<file path="src/rtl/pipe_stage_skid.sv">
// Elastic pipeline-stage register for the RV32I core: control field plus N data words,
// valid/ready handshake, flush, optional 2-entry skid buffer and a saturating stall counter.
module pipe_stage_skid #(
  parameter int DATA_W = 32,
  parameter int N_DATA = 3,
  parameter int CTRL_W = 8,
  parameter int SKID   = 1,
  parameter int STAT_W = 16
) (
  input  logic                       clk,
  input  logic                       rst,
  input  logic                       flush,
  input  logic                       in_valid,
  output logic                       in_ready,
  input  logic [CTRL_W-1:0]          in_ctrl,
  input  logic [N_DATA*DATA_W-1:0]   in_data,
  output logic                       out_valid,
  input  logic                       out_ready,
  output logic [CTRL_W-1:0]          out_ctrl,
  output logic [N_DATA*DATA_W-1:0]   out_data,
  output logic [STAT_W-1:0]          stall_cnt
);

  localparam int DW = N_DATA * DATA_W;

  // Occupancy: EMPTY = 0 entries, FULL = head only, SKID = head + skid entry.
  typedef enum logic [1:0] {
    ST_EMPTY = 2'd0,
    ST_FULL  = 2'd1,
    ST_SKID  = 2'd2
  } state_t;

  state_t              state_q, state_d;
  logic [CTRL_W-1:0]   head_ctrl_q, head_ctrl_d;
  logic [DW-1:0]       head_data_q, head_data_d;
  logic [CTRL_W-1:0]   skid_ctrl_q, skid_ctrl_d;
  logic [DW-1:0]       skid_data_q, skid_data_d;
  logic [STAT_W-1:0]   stall_q, stall_d;
  logic                base_ready;
  logic                in_xfer;
  logic                out_xfer;

  function automatic logic [STAT_W-1:0] sat_inc(input logic [STAT_W-1:0] v);
    return (&v) ? v : v + STAT_W'(1);
  endfunction

  always_comb begin
    out_valid = (state_q != ST_EMPTY);
    if (SKID != 0) begin
      // Ready depends only on the registered state; no path from out_ready.
      base_ready = (state_q != ST_SKID);
    end else begin
      base_ready = out_ready | ~out_valid;
    end
    // During flush the stage swallows whatever is presented so upstream can move on.
    in_ready  = ~rst & (flush | base_ready);
    in_xfer   = in_valid & in_ready;
    out_xfer  = out_valid & out_ready;
    out_ctrl  = head_ctrl_q & {CTRL_W{out_valid}};
    out_data  = head_data_q;
    stall_cnt = stall_q;
  end

  always_comb begin
    state_d     = state_q;
    head_ctrl_d = head_ctrl_q;
    head_data_d = head_data_q;
    skid_ctrl_d = skid_ctrl_q;
    skid_data_d = skid_data_q;
    stall_d     = stall_q;

    if (out_valid & ~out_ready & ~flush) begin
      stall_d = sat_inc(stall_q);
    end

    if (flush) begin
      state_d = ST_EMPTY;
    end else begin
      unique case (state_q)
        ST_EMPTY: begin
          if (in_xfer) begin
            state_d     = ST_FULL;
            head_ctrl_d = in_ctrl;
            head_data_d = in_data;
          end
        end
        ST_FULL: begin
          if (in_xfer && out_xfer) begin
            head_ctrl_d = in_ctrl;
            head_data_d = in_data;
          end else if (in_xfer) begin
            if (SKID != 0) begin
              state_d     = ST_SKID;
              skid_ctrl_d = in_ctrl;
              skid_data_d = in_data;
            end else begin
              head_ctrl_d = in_ctrl;
              head_data_d = in_data;
            end
          end else if (out_xfer) begin
            state_d = ST_EMPTY;
          end
        end
        ST_SKID: begin
          if (out_xfer) begin
            state_d     = ST_FULL;
            head_ctrl_d = skid_ctrl_q;
            head_data_d = skid_data_q;
          end
        end
        default: state_d = ST_EMPTY;
      endcase
    end
  end

  // Stage register boundary
  always_ff @(posedge clk) begin
    if (rst) begin
      state_q     <= ST_EMPTY;
      head_ctrl_q <= '0;
      head_data_q <= '0;
      skid_ctrl_q <= '0;
      skid_data_q <= '0;
      stall_q     <= '0;
    end else begin
      state_q     <= state_d;
      head_ctrl_q <= head_ctrl_d;
      head_data_q <= head_data_d;
      skid_ctrl_q <= skid_ctrl_d;
      skid_data_q <= skid_data_d;
      stall_q     <= stall_d;
    end
  end

endmodule

</file>
<file path="config.mk">
export PLATFORM = ihp-sg13g2
export DESIGN_NAME = pipe_stage_skid
export DESIGN_NICKNAME = d
export VERILOG_FILES = /design/src/rtl/pipe_stage_skid.sv
export SDC_FILE = /design/constraint.sdc
export NUM_CORES = 1
export LEC_CHECK = 0
export BUFFER_PORTS_ARGS = -buffer_cell sg13g2_buf_4
export CORE_UTILIZATION = 50
export DETAILED_ROUTE_END_ITERATION = 8
export PLACE_DENSITY = 0.76
export SYNTH_ARGS = -nofsm -noshare
export SYNTH_HDL_FRONTEND = slang
export SYNTH_SLANG_ARGS = --single-unit
</file>
<file path="constraint.sdc">
create_clock -name clk -period 1 [get_ports clk]
set_input_delay 0.05 -clock clk [delete_from_list [all_inputs] [get_ports clk]]
set_output_delay 0.05 -clock clk [all_outputs]
set_load 0.005 [all_outputs]
</file>
; ---- After elaboration in Yosys (flattened, before gate mapping)
; Cells that the tools add are included.
[word_totals]
register_bits = 226
inputBits = 109
output_inout_bits = 122
wordCells = 51
[classes]
addsub = 1
n_eq_ne = 8
mux = 14
bitwise_logic = 12
reduce_logical = 10
[ops]
columns = cell, n
row1 = $mux W96, 3
row2 = $pmux W96 S3, 1
row3 = $mux W8, 3
row4 = $pmux W8 S3, 1
row5 = $add A16 B1 Y16 const B, 1
row6 = $reduce_and A16 Y1, 1
row7 = $mux W2, 5
row8 = $ne A2 B2 Y1 const B, 5
row9 = $and A8 B8 Y8, 1
row10 = $reduce_and A4 Y1, 2
row11 = $pmux W2 S3, 1
row12 = $and A1 B1 Y1, 5
row13 = $not A1 Y1, 5
row14 = $reduce_and A5 Y1, 1
row15 = $ne A3 B3 Y1 const B, 1
row16 = $reduce_bool A3 Y1, 1
row17 = $eq A2 B1 Y1 const B, 1
row18 = $eq A2 B2 Y1 const B, 1
row19 = $logic_not A2 Y1, 1
row20 = $reduce_and A2 Y1, 1
row21 = $reduce_bool A2 Y1, 1
row22 = $reduce_or A2 Y1, 1
row23 = $logic_and A1 B1 Y1, 1
row24 = $or A1 B1 Y1, 1

; ---- Depth between registers and ports, before layout
[depth]
ltp_word = 7
depth_mapped = 9
mapped_depth_nobuf = 5

; ---- Least setup slack after synthesis
; No wires, ideal clock.
[synth_timing]
kind = register to register
from = register stall_q[2] (netlist: stall_cnt[2])
to = register stall_q[14] (netlist: stall_cnt[14])
setup_time_ps = 125
t_arrival_ps = 1015
required_ps = 875
path_slack_ps = -140
stages_incl_launch_ff = 8
n_path_buf = 2
synth_period_minus_slack_ps = 1140
cell_sequence = dfrbpq_1 > and4_1 > buf_2 > nand4_1 > buf_4 > nor3_2 > and4_1 > nor3_2
[synth_between]
elab_chain_cells = 3
elab_cells_between_ends = 4
classes_between = add/sub (1) / bitwise (1) / reduce/logical (2)
[synth_lines]
columns = item, line_no
row1 = start: declaration, 38  ; logic [STAT_W-1:0] stall_q, stall_d;
row2 = start signal: assignment, 131  ; stall_q <= stall_d;
row3 = "parallel branches: the longest is 3 deep, another holds $add A16 B1 Y16", -
; Several ways; the timed one is not identified.
; A chain may end at the register's enable or synchronous reset.

; ---- Worst setup path in the final report
[layout_timing]
from = register state_q[0]
to = register head_data_q[80] (netlist: out_data[80])
[layout_between]
elab_chain_cells = 7
elab_cells_between_ends = 16
classes_between = eq/ne (6) / mux (1) / bitwise (4) / reduce/logical (5)
[layout_lines]
columns = item, line_no
row1 = start: declaration, 33  ; state_t state_q, state_d;
row2 = start signal: assignment, 126  ; state_q <= state_d;
row3 = $ne A2 B2 Y1, 51  ; base_ready = (state_q != ST_SKID);
row4 = $or A1 B1 Y1, 56  ; in_ready = ~rst & (flush | base_ready);
row5 = $and A1 B1 Y1, 56
row6 = $and A1 B1 Y1, 57  ; in_xfer = in_valid & in_ready;
row7 = $logic_and A1 B1 Y1, 88  ; if (in_xfer && out_xfer) begin
row8 = $ne A2 B2 Y1 (no line), -
row9 = $reduce_and A5 Y1 (no line), -
row10 = end signal: assignment, 128  ; head_data_q <= head_data_d;
row11 = end: declaration, 35  ; logic [DW-1:0] head_data_q, head_data_d;
; Several ways; a longest one is shown, not always the timed one.

==> summary by stage <==
Placed design
Timing analysis after detailed placement gives a worst setup slack of -170 ps. Routability-driven placement finished with a final weighted congestion of roughly 0.53. The number of buffers added on ports is 230. The placed wire-length estimate is 33.7 mm.

Worst setup path
Traced cell by cell, the critical path runs through nand2b_1 > nand3_1 > buf_1 > a21oi_2 > buf_2 > buf_16 > buf_16 > nor2_2 > nor3_2. The startpoint of the worst-slack reg-to-reg timing path is state_q[0]. The critical path data required time is around 1200 ps. The critical path launch point type is a flip-flop. In this design, the critical path's most frequently occurring cell is sg13g2_buf_16. The length in cells of the worst reg-to-reg path is 9. Along the worst path, the maximum fanout reaches 8. The worst-path cell with the longest stage delay is sg13g2_dfrbpq_2. The element type at the critical path end is a flip-flop. The critical path crosses 9 cells after its start point. For the worst setup path, the data arrival time is ~1300 ps.

The kind of cell adding the most delay to the critical path is buffers and inverters. The delay of the slowest critical-path stage is 200 ps. The class of the most critical setup path is flip-flop to flip-flop.

In this run the critical register-to-register path is captured at out_data[80]. The total buffers and inverters traversed by the critical path is 4. The worst register-to-register path has a setup slack of -190 ps.

Clock tree
The clock root buffer is sg13g2_buf_8. The H-tree level count is 3. The clock net in this run drives a total of 226 sinks. The maximum root-to-sink buffer count is 3. After clock tree synthesis, the clock-pin slew on the worst setup and hold paths is ~30 ps. TritonCTS built the clock tree. Counting the buffers created by CTS gives 38.

The clock reaches the later pin of the worst-skew pair after 290 ps.

STA
The count of endpoints failing hold in the final timing report was 0. The minimum clock period is between 1000 and 1500 ps. In this run the tightest slew margin relative to its limit is 89.4%. The number of pins with negative max-slew slack in the final report is 0.

The number of max-fanout violations in the final report came to 0. The setup clock skew after layout is roughly 7.4 ps. Setup repair after global routing could not meet its margin everywhere. Setup violations remaining at the end of the flow were counted as 233. The post-layout worst setup margin is -186 ps.

The share of the clock period used by the worst path after layout is 119%. Timing would allow up to approximately 0.84 GHz. The slew at the pin closest to its max-slew limit is around 270 ps.

Die
The height of the die is 235 microns. The horizontal die dimension is 235 microns. For this floorplan the total number of well-tap instances is 0.

The floorplan step defined a die boundary enclosing 0.0553 sq mm. After floorplanning, the core was divided into 52 placement rows. The I/O pin count is 231.

Once the floorplan was initialized, standard cells occupied 51.0% of the core. The core region is 0.0392 sq mm.

Global route
Global routing finished with a remaining overflow of 0. The maximum number of pins on one net before global-route repair is 9. The all-layer global routing usage is a little under an eighth. The via count of the first global-routing pass was 10600.

The first global-routing pass estimated 77.2 mm of wire. The initial antenna violation count was 0.

Final layout
The area growth from synthesis to layout is 68.0%. Cells with a size suffix above 1 make up 38.8% of the layout. The number of antenna diodes in the final layout is 0. The post-layout utilization of the core is 85.7%. The post-layout net count is 2005.

Yosys
The number of different library cells used by synthesis comes to 27. The dominant synthesized flop cell is sg13g2_dfrbpq_1. The synthesized design contains 226 register bits. In the post-synthesis netlist, the biggest area contributors are sg13g2_dfrbpq_1 55%, sg13g2_mux2_1 9.4%, sg13g2_nor2_1 8.2%.

The number of cells produced by synthesis is 1153. The largest area contributor in the netlist is sg13g2_dfrbpq_1. The warning count from the yosys run is 1. The synthesized netlist occupies a cell area of 0.0200 sq mm. Of the synthesized area, sequential elements account for 55.3%. The top cell type by area accounts for 55.3% of the synthesized area.

After synthesis, the mean cell area works out to 17.4 sq um.

Detailed routing
After the first detailed-routing iteration, the DRC count stood at 744. The total detailed-routing wirelength is ~56 mm. The count of nets left with antenna violations after detail routing is 0.

The Metal3 routed wirelength is slightly above 20 mm. After detailed routing, the average wire length per cell comes to 29.7 microns. The number of vias after detailed routing is 10800. The pre-antenna-repair detailed-routing pass consisted of 5 iterations. The average vias per placed instance is 5.71. Detailed routing placed a total of approximately 3.3 mm of wire on Metal4.

The number of design rule violations left after detail routing is 0. The wire length on Metal2 is 32.8 mm.

Pwr
The analysis attributes to cell leakage a power of 760 nW. The internal portion of the total power is 19.2 mW. The switching power of the nets is 3.92 mW. The worst-case IR drop observed on VDD is 15300 uV. The final total power is about 23 mW. Combinational cells account for 9.4% of the total power. In this run, the clock network consumes between 30% and 40% of the power. The power per standard cell area is 689 mW/mm^2. Net switching is 16.9% of the power. Sequential cells burn 54.7% of the power.

Run status
The checks that failed: negative setup slack. The flow ran to the end, but the final reports show violations.

Worst hold path
The tightest min-delay check is of the input pin to flip-flop type. The startpoint of the lowest-slack hold path is in_valid. The hold path depth is 6. The terminating pin of the worst hold path is state_q[0].

Run
The number of violations of the max-capacitance limit is 0.
==> Yosys cell counts, types with 2 or more instances <==
| cell type | instances |
|---|---|
| sg13g2_a21oi_1 | 116 |
| sg13g2_and2_1 | 12 |
| sg13g2_and4_1 | 2 |
| sg13g2_buf_1 | 38 |
| sg13g2_buf_2 | 18 |
| sg13g2_buf_4 | 25 |
| sg13g2_buf_8 | 13 |
| sg13g2_dfrbpq_1 | 226 |
| sg13g2_inv_1 | 5 |
| sg13g2_mux2_1 | 104 |
| sg13g2_nand2_1 | 214 |
| sg13g2_nand2b_1 | 3 |
| sg13g2_nand3_1 | 8 |
| sg13g2_nand4_1 | 4 |
| sg13g2_nor2_1 | 225 |
| sg13g2_nor2b_1 | 3 |
| sg13g2_nor3_1 | 109 |
| sg13g2_nor3_2 | 3 |
| sg13g2_nor4_1 | 4 |
| sg13g2_o21ai_1 | 2 |
| sg13g2_or2_1 | 2 |
| sg13g2_xnor2_1 | 12 |
==> layout by cell type, fill, tap and decap left out <==
master                instances
sg13g2_or2_2                  2
sg13g2_buf_2                 29
sg13g2_nand2_2               14
sg13g2_a21o_2                 1
sg13g2_nor2b_2                2
sg13g2_nor4_1                 1
sg13g2_and2_2                 2
sg13g2_and2_1                10
sg13g2_nand3_1                8
sg13g2_mux2_1               104
sg13g2_nand4_1                4
sg13g2_buf_16                85
sg13g2_tiehi                226
sg13g2_nand2b_2               1
sg13g2_xnor2_1               12
sg13g2_nand2_1              200
sg13g2_nor2_1                66
sg13g2_o21ai_1                2
sg13g2_a21oi_2               22
sg13g2_buf_4                236
sg13g2_nand2b_1               2
sg13g2_nor3_1                17
sg13g2_nor2b_1                1
sg13g2_and3_1                 1
sg13g2_buf_8                 74
sg13g2_dfrbpq_1             216
sg13g2_dlygate4sd3_1        107
sg13g2_and4_1                 2
sg13g2_inv_1                  5
sg13g2_nor4_2                 3
sg13g2_nor2_2               160
sg13g2_buf_1                 84
sg13g2_nor3_2                95
sg13g2_a21oi_1               94
sg13g2_dfrbpq_2              10
==> state kept, by name, summed over array words and instances (netlist names) <==
signal / cells
skid_data_q: 96
skid_ctrl_q: 8
state_q: 2
stall_cnt: 16
head_ctrl_q: 8
out_data: 96
==> worst max path at each step <==
stage                    start            to  slack, ps
floorplan           state_q[0]  out_data[10]        -60
global placement    state_q[1]  out_data[90]       -110
detailed placement  state_q[1]  stall_cnt[5]       -170
CTS                 state_q[1]   out_ctrl[2]       -140
global route        state_q[1]   out_data[4]       -290
finish              state_q[0]  out_data[80]       -190
==> kinds of logic after synthesis <==
logic type	synth area share [%]
mux	9.42
other cells	0.0362
buf+inv	5.90
compound gates	5.41
xor+xnor	0.870
simple gates	23.1
flops	55.3
==> area by class of cell <==
| cell class | count | area, sq um |
|---|---|---|
| multi-input cells | 826 | 9230 |
| fillers | 1115 | 5610 |
| tie cells | 226 | 1640 |
| repair buffers | 573 | 9940 |
| flip-flops and latches | 226 | 11100 |
| clock buffers | 42 | 1710 |
| inverters | 5 | 27.2 |
==> power by group through the flow <==
stage | sequential (mW) | clock [mW] | combinational (mW)
final | 12.7 | 8.33 | 2.18
after floorplan | 12.7 | 0 | 0.608
after global routing | 12.7 | 8.64 | 2.31
after detailed placement | 12.7 | 0 | 1.34
after CTS | 12.6 | 8.25 | 1.88
after global placement | 12.7 | 0 | 1.33
==> metal layers <==
metal	global-route usage, %	up-vias	part of all wire (%)
Metal1	-	5272	-
Metal3	16.5	422	36
Metal4	0.449	6	5.8
Metal2	32.3	5146	58
Metal5	0	-	0.041
==> worst min-delay path, cell delays in order <==
cell and delay, ps:
sg13g2_buf_4 80, sg13g2_buf_1 80, sg13g2_o21ai_1 90, sg13g2_nand2b_1 50, sg13g2_o21ai_1 40, sg13g2_and2_1 70
==> through the flow <==
step                      area, sq um  setup TNS (ps)  instances  hold WS (ps)
after floorplan                 21800           -4200       1378           156
after global placement          26300          -13160       1709           224
after detailed placement        26300          -25830       1709           225
after CTS                       32100          -15550       1885           107
after global routing            33600          -41920       1898           188
final                           33600          -29950       1898           197
==> what timing repair did <==
| action | CTS | global route |
|---|---|---|
| endpoints found under the setup margin | 233 | 234 |
| resized for setup | 258 | 225 |
| endpoints found under the hold margin | 106 | 0 |
| pin swaps | 52 | 121 |
| setup buffers | 29 | 15 |
| hold buffers | 107 | 0 |
(Power assumes the default switching activity.)
